[src/rtl/lsu.sv]
// Load/store unit: takes one memory operation at a time from the EXU, checks
// its alignment, runs a single-outstanding bus transaction, and returns
// formatted load data to the GPR file as a one-cycle writeback pulse.
//
// Handshakes: a transfer happens on a rising edge where both valid and ready
// are high. Valid, once raised, keeps its payload stable until that edge.
// Ready may depend on state but never on the partner's valid.
//   lsu_rx_*  : EXU -> LSU, accepted only while IDLE.
//   dbus_req_*: LSU -> bus, one request per operation.
//   dbus_rsp_*: bus -> LSU, single-beat response, only observed in RSP.
module lsu (
    input  logic        clk,
    input  logic        rst,
    input  logic        lsu_rx_valid,
    output logic        lsu_rx_ready,
    input  logic        lsu_rx_is_load,
    input  logic        lsu_rx_is_store,
    input  logic [2:0]  lsu_rx_funct3,
    input  logic [31:0] lsu_rx_addr,
    input  logic [31:0] lsu_rx_wdata,
    input  logic [4:0]  lsu_rx_rd_idx,
    output logic        dbus_req_valid,
    input  logic        dbus_req_ready,
    output logic [31:0] dbus_req_addr,
    output logic        dbus_req_we,
    output logic [3:0]  dbus_req_wstrb,
    output logic [31:0] dbus_req_wdata,
    input  logic        dbus_rsp_valid,
    input  logic [31:0] dbus_rsp_rdata,
    output logic [31:0] lsu_tx_mem,
    output logic        lsu_tx_mem_valid,
    output logic [4:0]  lsu_tx_rd_idx,
    output logic        lsu_tx_fault,
    output logic [31:0] lsu_tx_fault_addr,
    output logic        lsu_tx_busy
);

    typedef enum logic [2:0] {
        ST_IDLE  = 3'd0,
        ST_REQ   = 3'd1,
        ST_RSP   = 3'd2,
        ST_WB    = 3'd3,
        ST_FAULT = 3'd4
    } lsu_state_t;

    lsu_state_t state_q;
    lsu_state_t state_d;

    // Latched operation attributes needed after the accept edge.
    logic       ld_q;
    logic [2:0] f3_q;
    logic [1:0] off_q;
    logic [4:0] rd_q;

    // Next values of the registered control outputs.
    logic ready_d;
    logic req_valid_d;
    logic mem_valid_d;
    logic fault_d;
    logic busy_d;

    logic        accept;
    logic        rx_fault;
    logic        kind_bad;
    logic        f3_bad;
    logic        misaligned;
    logic [3:0]  fmt_wstrb;
    logic [31:0] fmt_wdata;
    logic [31:0] lane;
    logic [31:0] load_fmt;

    // Ready is the registered output, so nothing is accepted in the first
    // cycle after reset even though the state is already IDLE.
    assign accept = (state_q == ST_IDLE) && lsu_rx_valid && lsu_rx_ready;

    // Classify the incoming operation: bad kind, bad funct3 or misalignment.
    always_comb begin
        kind_bad   = (lsu_rx_is_load == lsu_rx_is_store);
        f3_bad     = 1'b0;
        misaligned = 1'b0;
        if (lsu_rx_is_load) begin
            f3_bad = !(lsu_rx_funct3 inside {3'b000, 3'b001, 3'b010, 3'b100, 3'b101});
        end else begin
            f3_bad = !(lsu_rx_funct3 inside {3'b000, 3'b001, 3'b010});
        end
        // funct3[1:0] encodes access size for every legal encoding.
        if (lsu_rx_funct3[1:0] == 2'b01) begin
            misaligned = lsu_rx_addr[0];
        end else if (lsu_rx_funct3[1:0] == 2'b10) begin
            misaligned = (lsu_rx_addr[1:0] != 2'b00);
        end
        rx_fault = kind_bad || f3_bad || misaligned;
    end

    // Store byte enables and lane-replicated data; loads request no bytes.
    always_comb begin
        fmt_wstrb = 4'b0000;
        fmt_wdata = 32'h0;
        if (lsu_rx_is_store) begin
            case (lsu_rx_funct3[1:0])
                2'b00: begin
                    fmt_wstrb = 4'b0001 << lsu_rx_addr[1:0];
                    fmt_wdata = {4{lsu_rx_wdata[7:0]}};
                end
                2'b01: begin
                    fmt_wstrb = lsu_rx_addr[1] ? 4'b1100 : 4'b0011;
                    fmt_wdata = {2{lsu_rx_wdata[15:0]}};
                end
                default: begin
                    fmt_wstrb = 4'b1111;
                    fmt_wdata = lsu_rx_wdata;
                end
            endcase
        end
    end

    // Shift the addressed bytes down to bit 0 and extend to 32 bits.
    always_comb begin
        lane     = dbus_rsp_rdata >> {off_q, 3'b000};
        load_fmt = dbus_rsp_rdata;
        case (f3_q)
            3'b000:  load_fmt = {{24{lane[7]}}, lane[7:0]};
            3'b001:  load_fmt = {{16{lane[15]}}, lane[15:0]};
            3'b100:  load_fmt = {24'h0, lane[7:0]};
            3'b101:  load_fmt = {16'h0, lane[15:0]};
            default: load_fmt = dbus_rsp_rdata;
        endcase
    end

    // State register.
    always_ff @(posedge clk) begin
        if (rst) begin
            state_q <= ST_IDLE;
        end else begin
            state_q <= state_d;
        end
    end

    // Next-state logic.
    always_comb begin
        state_d = state_q;
        case (state_q)
            ST_IDLE: begin
                if (accept) begin
                    state_d = rx_fault ? ST_FAULT : ST_REQ;
                end
            end
            ST_REQ: begin
                if (dbus_req_ready) begin
                    state_d = ST_RSP;
                end
            end
            ST_RSP: begin
                if (dbus_rsp_valid) begin
                    state_d = ld_q ? ST_WB : ST_IDLE;
                end
            end
            ST_WB:    state_d = ST_IDLE;
            ST_FAULT: state_d = ST_IDLE;
            default:  state_d = ST_IDLE;
        endcase
    end

    // Control outputs are a function of the state being entered, so they can
    // be registered alongside the state and still line up with it.
    always_comb begin
        ready_d     = (state_d == ST_IDLE);
        req_valid_d = (state_d == ST_REQ);
        mem_valid_d = (state_d == ST_WB);
        fault_d     = (state_d == ST_FAULT);
        busy_d      = (state_d != ST_IDLE);
    end

    // Register the control outputs.
    always_ff @(posedge clk) begin
        if (rst) begin
            lsu_rx_ready     <= 1'b0;
            dbus_req_valid   <= 1'b0;
            lsu_tx_mem_valid <= 1'b0;
            lsu_tx_fault     <= 1'b0;
            lsu_tx_busy      <= 1'b0;
        end else begin
            lsu_rx_ready     <= ready_d;
            dbus_req_valid   <= req_valid_d;
            lsu_tx_mem_valid <= mem_valid_d;
            lsu_tx_fault     <= fault_d;
            lsu_tx_busy      <= busy_d;
        end
    end

    // Latch the operation on accept and capture formatted load data on the
    // response; request fields therefore stay put while the bus stalls.
    always_ff @(posedge clk) begin
        if (rst) begin
            ld_q              <= 1'b0;
            f3_q              <= 3'b000;
            off_q             <= 2'b00;
            rd_q              <= 5'd0;
            dbus_req_addr     <= 32'h0;
            dbus_req_we       <= 1'b0;
            dbus_req_wstrb    <= 4'b0000;
            dbus_req_wdata    <= 32'h0;
            lsu_tx_fault_addr <= 32'h0;
            lsu_tx_mem        <= 32'h0;
            lsu_tx_rd_idx     <= 5'd0;
        end else begin
            if (accept) begin
                ld_q  <= lsu_rx_is_load;
                f3_q  <= lsu_rx_funct3;
                off_q <= lsu_rx_addr[1:0];
                rd_q  <= lsu_rx_rd_idx;
                if (rx_fault) begin
                    lsu_tx_fault_addr <= lsu_rx_addr;
                end else begin
                    dbus_req_addr  <= {lsu_rx_addr[31:2], 2'b00};
                    dbus_req_we    <= lsu_rx_is_store;
                    dbus_req_wstrb <= fmt_wstrb;
                    dbus_req_wdata <= fmt_wdata;
                end
            end
            if ((state_q == ST_RSP) && dbus_rsp_valid && ld_q) begin
                lsu_tx_mem    <= load_fmt;
                lsu_tx_rd_idx <= rd_q;
            end
        end
    end

endmodule

[config.mk]
export PLATFORM = asap7
export DESIGN_NAME = lsu
export DESIGN_NICKNAME = d
export VERILOG_FILES = /design/src/rtl/lsu.sv
export SDC_FILE = /design/constraint.sdc
export NUM_CORES = 1
export LEC_CHECK = 0
export BUFFER_PORTS_ARGS = -buffer_cell BUFx2_ASAP7_75t_R
export CORE_MARGIN = 2
export CORE_UTILIZATION = 53
export CORNER = TC
export DETAILED_ROUTE_END_ITERATION = 16
export PLACE_DENSITY_LB_ADDON = 0.15
export SKIP_CTS_REPAIR_TIMING = 1
export SYNTH_ARGS = -nofsm -noshare
export SYNTH_HDL_FRONTEND = slang
export SYNTH_SLANG_ARGS = --single-unit
[constraint.sdc]
# times in ps, capacitances in fF
create_clock -name clk -period 380 [get_ports clk]
set_input_delay 76 -clock clk [delete_from_list [all_inputs] [get_ports clk]]
set_output_delay 76 -clock clk [all_outputs]
set_load 2 [all_outputs]
Word-level counts from Yosys, hierarchy flattened
Index checks and enable logic that the tools add are counted.

Register bits: 155. Bits in latches: 0. Memory bits (writable): 0. Memory bits (read-only): 0. Word-level logic and storage cells: 69. Memories kept: 0.

Add/sub/neg operators: 0. Multipliers: 0. Div/mod/pow operators: 0. Order comparisons: 0. Eq/ne operators: 15. Shifts and indexed selects: 2. Mux-type cells: 15. Bitwise logic cells: 1. Reduce and logical (&&, ||, !) cells: 19.

Operators by type and width (number): case mux 32 bit (4 select lines) (1); case mux 32 bit (2 select lines) (1); two-way mux 32 bit (1); right shift 32 x 5 -> 16 bit (1); equality test 3 bit (second input constant) (5); equality test 3 x 1 -> 1 bit (second input constant) (4); zero test 3 bit (4); two-way mux 3 bit (4); equality test 3 x 2 -> 1 bit (second input constant) (3); case mux 3 bit (3 select lines) (1); two-way mux 4 bit (2); case mux 4 bit (2 select lines) (1); nonzero test 3 bit (2); nonzero test 5 bit (1); logical AND 1 bit (4); AND reduction 2 bit (2); left shift 1 x 2 -> 4 bit (first input constant) (1); two-way mux 1 bit (3); equality test 2 x 1 -> 1 bit (second input constant) (1); equality test 2 bit (second input constant) (1); zero test 1 bit (2); zero test 2 bit (1); logical OR 1 bit (2); two-way mux 2 bit (1); 3 further kinds (3).

Logic depth before layout (Yosys ltp)
Gate-level depths: netlist of run 1.

Depth in word-level cells: 10. Depth in mapped cells: 8.

Worst setup path after synthesis of run 1
No wires, ideal clock.

Kind: in2reg. Start: in lsu_rx_is_store. End: reg dbus_req_wdata[8]. Setup time: 21.6 ps. Arrival time: 299.9 ps. Required time: 358.4 ps. Setup slack: 58.4 ps. Cell stages on the path: 8. Cell sequence: BUFx6f INVx3 OR4x1 AO32x1 BUFx6f OR4x1 BUFx6f OAI22x1.

Longest elaborated chain between the ends: 5. Elaborated cells on any way between the ends: 6.

RTL lines: start, declared (line 17) `input logic lsu_rx_is_store,`; equality test 1 bit (line 78) `kind_bad = (lsu_rx_is_load == lsu_rx_is_store);`; logical OR 1 bit (2 in a row) (line 92) `rx_fault = kind_bad || f3_bad || misaligned;`; NOT 1 bit (no line); AND reduction 2 bit (no line); end signal, assigned (line 218) `dbus_req_wdata <= fmt_wdata;`; end, declared (line 27) `output logic [31:0] dbus_req_wdata,`.

Parallel ways exist; a longest one is shown, timed or not. A chain may end at the register's enable or synchronous reset.

==> metrics.yaml, run 1 <==
yosys:
  yosys.area.top_type: "DFFHQNx1"
  yosysUniqueCellTypes: 27
  syn_area_um2: 110
  synthTopCellsByArea: "DFFHQNx1 (41%), OA211x2 (16%), AO21x1 (9.1%)"
  synth_seq_cells: 154
  synth_seq_area_share: 0.410
  synth_top_area_frac: 0.410
  ys_warn_count: 1
  postSynthCellCount: 912
  synth_area_per_cell_um2: 0.120
clock_tree:
  clockBufferDepth: 2
  clkTransAtPathRegs_ps: 21
  h-tree-depth: 4
  cts_tree: "done"
  cts_made_buffers: 17
  clock_latency_ps: 84
  cts_root_buffer: "BUFx4"
  cts_num_sinks: 154
global_route:
  overflow: 0
  m3_usage: 0.181
  grt_first_pass_wirelength_um: 4360
  grtUsageTotal: 0.0992
  grtUsagem4: 0.0555
  use_m2: 0.208
  grt_most_used_layer: "M2"
  grt_max_degree: 108
  grt_pass1_vias: 8108
worst_hold_path:
  worst_hold_path_type: "input pin to register"
  holdCritStartpoint: "lsu_rx_addr[6]"
  hold-path-endpoint: "lsu_tx_fault_addr[6]"
  holdPathStages: 2
critical_path:
  start_kind: "register"
  slowest_stage: "DFFHQNx1"
  reg2reg_to: "dbus_req_wstrb[0]"
  slowest_delay_ps: 56
  cp.arrival_ps: 253
  reg2reg_from: "state_q[1]"
  cp_max_fo: 34
  cp-end-kind: "primary output"
  ff2ff_setup_slack_ps: 69
  critPathKind: "register to primary output"
  cp_cell_sequence: "BUFx3 > INVx1 > BUFx2"
  cp.required_ps: 304
  reg2reg_depth: 6
sta:
  timing.fmax_mhz: 3040
  period_needed_ps: 329
  drv_slew: 0
  hold_viol_final: 0
  slew_headroom: 0.477
  finClkSkew_ps: 5.60
  finalSetupTns_ps: 0
  finalSetupViolCount: 0
  worst_pin_slew_ps: 167
  final.period_utilization: 0.865
  whs_ps: 22.2
  grt_setup_unrepaired: "false"
route:
  drt-total-wl_um: 2880
  first_pass_iters: 4
  drt_iter0_drc: 252
  vias: 8969
  drc: 0
  viasPerCell: 7.19
  wire_per_inst_um: 2.31
  ant_nets: 0
layout:
  layout-area-overhead-vs-synth_pct: 23.0
  num_antenna_cells: 0
  fillers: 1117
  fin_nets: 1241
  drive_above_1_share: 0.459
die:
  coreArea_um2: 201
  dieArea_um2: 338
  start_util: 0.545
  fp-row-count: 52
  die_x_um: 18.4
  die_h_um: 18.4
  io-pin-count: 254
status:
  run_status: "finished, final reports clean"
power:
  powerDensity_nw_per_um2: 8960
  p_leak_nw: 134
  vdd_drop_max_mv: 4.40
placement:
  routabilityCongestion: 0.557
  io_buffer_count: 251
  hpwl_um: 2150
run:
  maxCapViolCount: 0
[cell usage after synthesis (all sizes together)]
cell type	count
AOI221	1
OR5	8
OAI22	20
BUF	78
OR4	3
AND4	2
DFFHQN	154
OR3	41
XNOR2	1
OA211	148
AOI21	2
TIELO	1
AO221	9
NAND2	37
INV	192
NOR2	7
OA21	12
OR2	21
AOI211	1
OAI21	19
AO21	114
AND3	8
AND2	32
AO32	1
[power breakdown]
part           switching (mW)  total (mW)  leakage [nW]  internal, mW
sequential            0.00595       0.508          34.0         0.503
combinational          0.0989       0.190          90.9        0.0906
clock                   0.222       0.509          8.97         0.287
[metrics by stage]
stage               utilization  worst slack, ps  std cells  power (mW)  instance area (µm²)
floorplan                     -             58.4        913       0.664                  110
global placement          0.635             31.8       1215       0.715                  128
detailed placement        0.635             28.6       1215       0.716                  128
CTS                       0.670             45.4       1247        1.21                  135
global route              0.670             36.8       1247        1.23                  135
finish                    0.670             51.4       1247        1.21                  135
[metal layers]
| layer | up-vias | wire [µm] |
|---|---|---|
| M7 | - | 0 |
| M6 | 0 | 0 |
| M5 | 0 | 214 |
| M4 | 168 | 371 |
| M3 | 627 | 1250 |
| M2 | 4663 | 1040 |
| M1 | 3511 | - |
[layout make-up]
class                      count  area (µm²)  area share
clock buffer                  21        4.75      0.0353
clock inverter                11        2.35      0.0174
multi-input combinational    487        50.0       0.371
tap                          104        3.03      0.0225
tie                            2      0.0875    0.000650
sequential                   154        44.9       0.333
inverter                     192        8.44      0.0627
timing repair buffer         276        21.1       0.156
[state kept, by name, summed over array words and instances, names as in the netlist]
signal,cells
dbus_req_addr,30
state_q,3
lsu_tx_rd_idx,5
lsu_tx_fault_addr,32
lsu_tx_mem,32
off_q,2
rd_q,5
dbus_req_wdata,32
f3_q,3
lsu_tx_busy,1
lsu_rx_ready,1
ld_q,1
dbus_req_valid,1
lsu_tx_mem_valid,1
dbus_req_we,1
dbus_req_wstrb,4
[critical path, delay by kind of cell (launching register included)]
kind                   cells  cell delay (ps)
buffers and inverters      3              111
flip-flops                 1               56
[how the worst max path moves through the flow]
stage                         end             from  depth (start not counted)
3_5_place_dp     dbus_req_addr[7]  lsu_rx_is_store                          7
5_1_grt              lsu_tx_fault       state_q[2]                          3
2_1_floorplan   dbus_req_wdata[8]  lsu_rx_is_store                          8
3_3_place_gp   dbus_req_wdata[20]  lsu_rx_is_store                          7
6_report             lsu_tx_fault       state_q[2]                          3
4_1_cts              lsu_tx_fault       state_q[2]                          3
[cell families after synthesis]
kind of cell           count (synthesis)  share of synthesized area
XOR/XNOR                               1                    0.00146
AO/OA/AOI/OAI                        327                      0.325
other                                  1                   0.000399
AND/OR/NAND/NOR                      159                      0.130
buffers and inverters                270                      0.133
flip-flops                           154                      0.410
[cells in the final DEF (no fill, tap or decap), types with 20 or more instances in the layout]
master	Yosys	final
OA211x2	148	148
DFFHQNx1	154	154
AO21x1	114	114
OAI22x1	20	20
NAND2x1	37	37
AND2x2	32	32
INVx1	191	190
OR2x2	21	21
BUFx2	68	252
OR3x1	41	41
No activity file was read; power rests on OpenSTA's default activity.
==> run 2, diff against run 1 <==
PLACE_DENSITY = 0.94   (was not set)
PLACE_DENSITY_LB_ADDON = not set   (was 0.15)
==> run 2 against run 1 <==
- first-iteration DRC count is 15% higher
- sequential power about the same
- non-clock buffer count increased by 1
- core utilization grew 0.12 points
- critical path depth is the same
- cell area rose by 0.17%
- via count rose by 0.74%
- die area did not move
- count of clock-buffer cells in the layout is the same
- clock skew decreased by 0.42 ps
- combinational power hardly changed
- critical path type unchanged
- critical endpoint unchanged
- largest cell class unchanged
- highest routed layer unchanged
==> metrics.yaml, run 2 (synthesis gave the netlist of run 1 again) <==
die:
  coreArea_um2: 201
  fp-row-count: 52
  io-pin-count: 254
  die_x_um: 18.4
  dieArea_um2: 338
  die_h_um: 18.4
  start_util: 0.545
clock_tree:
  cts_tree: "done"
  cts_num_sinks: 154
  clkTransAtPathRegs_ps: 19
  cts_made_buffers: 17
  clock_latency_ps: 85
  h-tree-depth: 4
  cts_root_buffer: "BUFx4"
  clockBufferDepth: 2
layout:
  largestRegisters: "dbus_req_wdata: 32 flops, lsu_tx_fault_addr: 32 flops, lsu_tx_mem: 32 flops"
  layout-area-overhead-vs-synth_pct: 23.2
  fin_nets: 1242
  final_common_cell: "BUFx2"
  final_cell_mix: "BUFx2 (251), INVx1 (190), DFFHQNx1 (154)"
  final_cells: 1248
  drive_above_1_share: 0.460
  num_antenna_cells: 0
power:
  vdd_drop_max_mv: 4.14
  p_leak_nw: 134
  powerDensity_nw_per_um2: 9120
critical_path:
  start_kind: "register"
  reg2reg_to: "lsu_tx_mem[12]"
  reg2reg_from: "off_q[0]"
  ff2ff_setup_slack_ps: 65
  cp-end-kind: "primary output"
  cp_num_buf_inv: 3
  slowest_delay_ps: 63
  reg2reg_depth: 6
  cp.required_ps: 304
  cp_top_family: "buffers and inverters"
  critPathKind: "register to primary output"
  slowest_stage: "DFFHQNx1"
  cp_cell_sequence: "BUFx3 > INVx1 > BUFx2"
  cp.arrival_ps: 258
  cp_max_fo: 33
sta:
  drv_slew: 0
  slew_headroom: 0.390
  timing.fmax_mhz: 3000
  final.period_utilization: 0.878
  hold_viol_final: 0
  period_needed_ps: 334
  worst_pin_slew_ps: 195
  finalSetupTns_ps: 0
  finalSetupViolCount: 0
  grt_setup_unrepaired: "false"
  finClkSkew_ps: 5.18
route:
  vias: 9035
  dr_wl_m4_um: 402
  ant_nets: 0
  wire_per_inst_um: 2.34
  drt-total-wl_um: 2920
  wl_m3_um: 1320
  drc: 0
  first_pass_iters: 4
  wl_m2_um: 981
  drt_iter0_drc: 291
  viasPerCell: 7.24
worst_hold_path:
  holdPathStages: 2
  hold-path-endpoint: "lsu_tx_fault_addr[7]"
  holdCritStartpoint: "lsu_rx_addr[7]"
  worst_hold_path_type: "input pin to register"
global_route:
  overflow: 0
  grt_max_degree: 99
  grtUsageTotal: 0.102
  grt_pass1_vias: 8314
  grt_first_pass_wirelength_um: 4480
status:
  run_status: "finished, final reports clean"
placement:
  hpwl_um: 2230
  routabilityCongestion: 0.582
  io_buffer_count: 251
  placed_cells: 1216
run:
  maxCapViolCount: 0
-- run 2: layout make-up --
cell class / count / area, µm²
Sequential cell: 154 / 44.9
Clock inverter: 11 / 2.30
Multi-Input combinational cell: 487 / 50.0
Clock buffer: 21 / 5.12
Tap cell: 104 / 3.03
Timing Repair Buffer: 277 / 21.0
Fill cell: 995 / 66.0
Tie cell: 2 / 0.0875
Inverter: 192 / 8.44
-- run 2: worst max-delay path by stage --
stage | startpoint | end | cells after the start
floorplan | lsu_rx_is_store | dbus_req_wdata[8] | 8
global placement | lsu_rx_is_store | dbus_req_wdata[1] | 7
detailed placement | lsu_rx_is_store | dbus_req_wdata[2] | 7
CTS | state_q[2] | lsu_tx_fault | 3
global route | state_q[2] | lsu_tx_fault | 3
finish | state_q[2] | lsu_tx_fault | 3
-- run 2: worst reg2reg max path, delay by kind of cell, from the launching register on --
kind	cells	stage delay (ps)
buffers and inverters	1	63
flip-flops	1	85
AO/OA/AOI/OAI	4	118
AND/OR/NAND/NOR	1	43
-- run 2: power by group --
part	leakage [nW]	total, mW	switching, mW	internal [mW]
Combinational	90.6	0.191	0.0999	0.0906
Sequential	34.0	0.509	0.00619	0.503
Clock	9.51	0.531	0.222	0.309
-- run 2: routing by layer --
metal / vias up / track usage / share of wire
M7: - / 0 / 0
M6: 0 / 0 / 0
M5: 0 / 0.0480 / 0.074
M3: 740 / 0.189 / 0.45
M2: 4614 / 0.217 / 0.34
M4: 168 / 0.0476 / 0.14
M1: 3513 / - / -
-- run 2: per-stage QoR --
step / hold slack (ps) / utilization / worst slack (ps) / area, µm² / power [mW]
final: 22.2 / 0.671 / 46.4 / 135 / 1.23
after global routing: 16.5 / 0.671 / 36.2 / 135 / 1.26
after CTS: 20.3 / 0.671 / 45.5 / 135 / 1.23
after detailed placement: 52.2 / 0.634 / 24.0 / 127 / 0.716
after global placement: 51.6 / 0.634 / 28.5 / 127 / 0.714
after floorplan: 50.5 / - / 58.4 / 110 / 0.664
==> run 3, diff against run 2 <==
MAX_ROUTING_LAYER = M5   (was not set)
==> run 3 against run 2 <==
- via count hardly changed
- total power is 3.4% lower
- global-route usage is 3.2 points higher
- register-to-register slack hardly changed
- first-iteration DRC count is 3.8% higher
- combinational power hardly changed
- sequential share of layout area is 0.12 points higher
- critical path depth stayed put
- final cell count hardly changed
- non-clock buffer count is 1 higher
==> metrics.yaml, run 3 (synthesis gave the netlist of run 1 again) <==
power:
  finalPower_mw: 1.19
  p_leak_nw: 133
  powerDensity_nw_per_um2: 8850
  vdd_drop_max_mv: 5.15
critical_path:
  slowest_stage: "DFFHQNx1"
  start_kind: "register"
  slowest_delay_ps: 55
  cp_max_fo: 34
  critPathKind: "register to primary output"
  cp-end-kind: "primary output"
  reg2reg_depth: 6
  cp.required_ps: 304
  cp_cell_sequence: "BUFx3 > INVx1 > BUFx2"
  cp.arrival_ps: 248
layout:
  seq_area_um2: 44.9
  largestRegisters: "dbus_req_wdata: 32 flops, lsu_tx_fault_addr: 32 flops, lsu_tx_mem: 32 flops"
  final_common_cell: "BUFx2"
  num_antenna_cells: 0
  final_core_util: 0.669
  layout-area-overhead-vs-synth_pct: 22.7
  final_cells: 1249
  final_cell_mix: "BUFx2 (251), INVx1 (190), DFFHQNx1 (154)"
  fin_nets: 1243
  drive_above_1_share: 0.460
  fillers: 992
  final_area_um2: 134
  multi_input_area_um2: 50.0
global_route:
  use_m2: 0.215
  grtUsageTotal: 0.133
  grtUsagem4: 0.0455
  grt_max_degree: 98
  grt_first_pass_wirelength_um: 4480
  grt_pass1_vias: 8411
  overflow: 0
  grt_most_used_layer: "M2"
  m3_usage: 0.192
worst_hold_path:
  holdPathStages: 2
  worst_hold_path_type: "input pin to register"
route:
  drc: 0
  wl_m3_um: 1320
  wire_per_inst_um: 2.36
  vias: 9033
  drt_iter0_drc: 302
  drt-total-wl_um: 2940
  first_pass_iters: 5
  dr_wl_m4_um: 374
  wl_m2_um: 1010
  ant_nets: 0
  viasPerCell: 7.23
sta:
  finalSetupTns_ps: 0
  period_needed_ps: 324
  drv_slew: 0
  hold_viol_final: 0
  finalSetupViolCount: 0
  worst_pin_slew_ps: 167
  final.period_utilization: 0.852
  finClkSkew_ps: 4.90
  timing.fmax_mhz: 3090
  slew_headroom: 0.478
  grt_setup_unrepaired: "false"
clock_tree:
  cts_made_buffers: 17
  cts_tree: "done"
  cts_num_sinks: 154
  clockBufferDepth: 2
  h-tree-depth: 4
  cts_root_buffer: "BUFx4"
  clkTransAtPathRegs_ps: 21
  clock_latency_ps: 84
status:
  run_status: "finished, final reports clean"
die:
  die_x_um: 18.4
  fp-row-count: 52
  coreArea_um2: 201
  die_h_um: 18.4
  start_util: 0.545
  dieArea_um2: 338
  io-pin-count: 254
placement:
  placed_area_um2: 128
  placed_cells: 1217
  io_buffer_count: 251
  routabilityCongestion: 0.634
  hpwl_um: 2270
run:
  maxCapViolCount: 0
## run 3: cell types whose count changed in the layout (fill, tap and decap cells not counted)
| cell | before | now |
|---|---|---|
| BUFx24 | 4 | 2 |
| INVx6 | 1 | 2 |
| INVx8 | 1 | 2 |
| BUFx3 | 19 | 20 |
| INVx5 | 4 | 1 |
| INVx3 | 1 | 3 |
| BUFx10 | 16 | 17 |
## run 3: metrics by stage
stage,worst slack [ps],hold WS [ps]
6_report,56.3,21.2
5_1_grt,43.6,15.5
4_1_cts,54.1,20.2
3_5_place_dp,22.6,52.5
3_3_place_gp,28.8,51.8
2_1_floorplan,58.4,50.5
## run 3: cell type report
| class | count | share of cell area |
|---|---|---|
| clock buffers | 20 | 0.0331 |
| clock inverters | 12 | 0.0179 |
| inverters | 192 | 0.0628 |
| multi-input cells | 487 | 0.372 |
| flip-flops and latches | 154 | 0.334 |
| well taps | 104 | 0.0226 |
| tie cells | 2 | 0.000651 |
| repair buffers | 278 | 0.157 |
## run 3: worst max-delay path, delay by kind of cell (launching register included)
| family | cells | cell delay (ps) |
|---|---|---|
| buffers and inverters | 3 | 104 |
| flip-flops | 1 | 55 |
## run 3: path summary, 6_finish.rpt
kind,from,to,slack [ps]
setup / recovery,state_q[2],lsu_tx_fault,56
hold / removal,lsu_rx_addr[9],lsu_tx_fault_addr[9],21
setup reg to reg,off_q[0],lsu_tx_mem[12],65
hold reg to reg,dbus_req_wdata[25],dbus_req_wdata[25],52
## run 3: layer usage
| layer | vias to the layer above | part of all wire |
|---|---|---|
| M1 | 3515 | - |
| M4 | 171 | 0.13 |
| M5 | 0 | 0.081 |
| M6 | 0 | 0 |
| M3 | 695 | 0.45 |
| M7 | - | 0 |
| M2 | 4652 | 0.34 |
## run 3: power by group
group	internal [mW]	total (mW)	switching (mW)
logic	0.0908	0.191	0.101
registers	0.503	0.509	0.00606
clock network	0.269	0.489	0.220
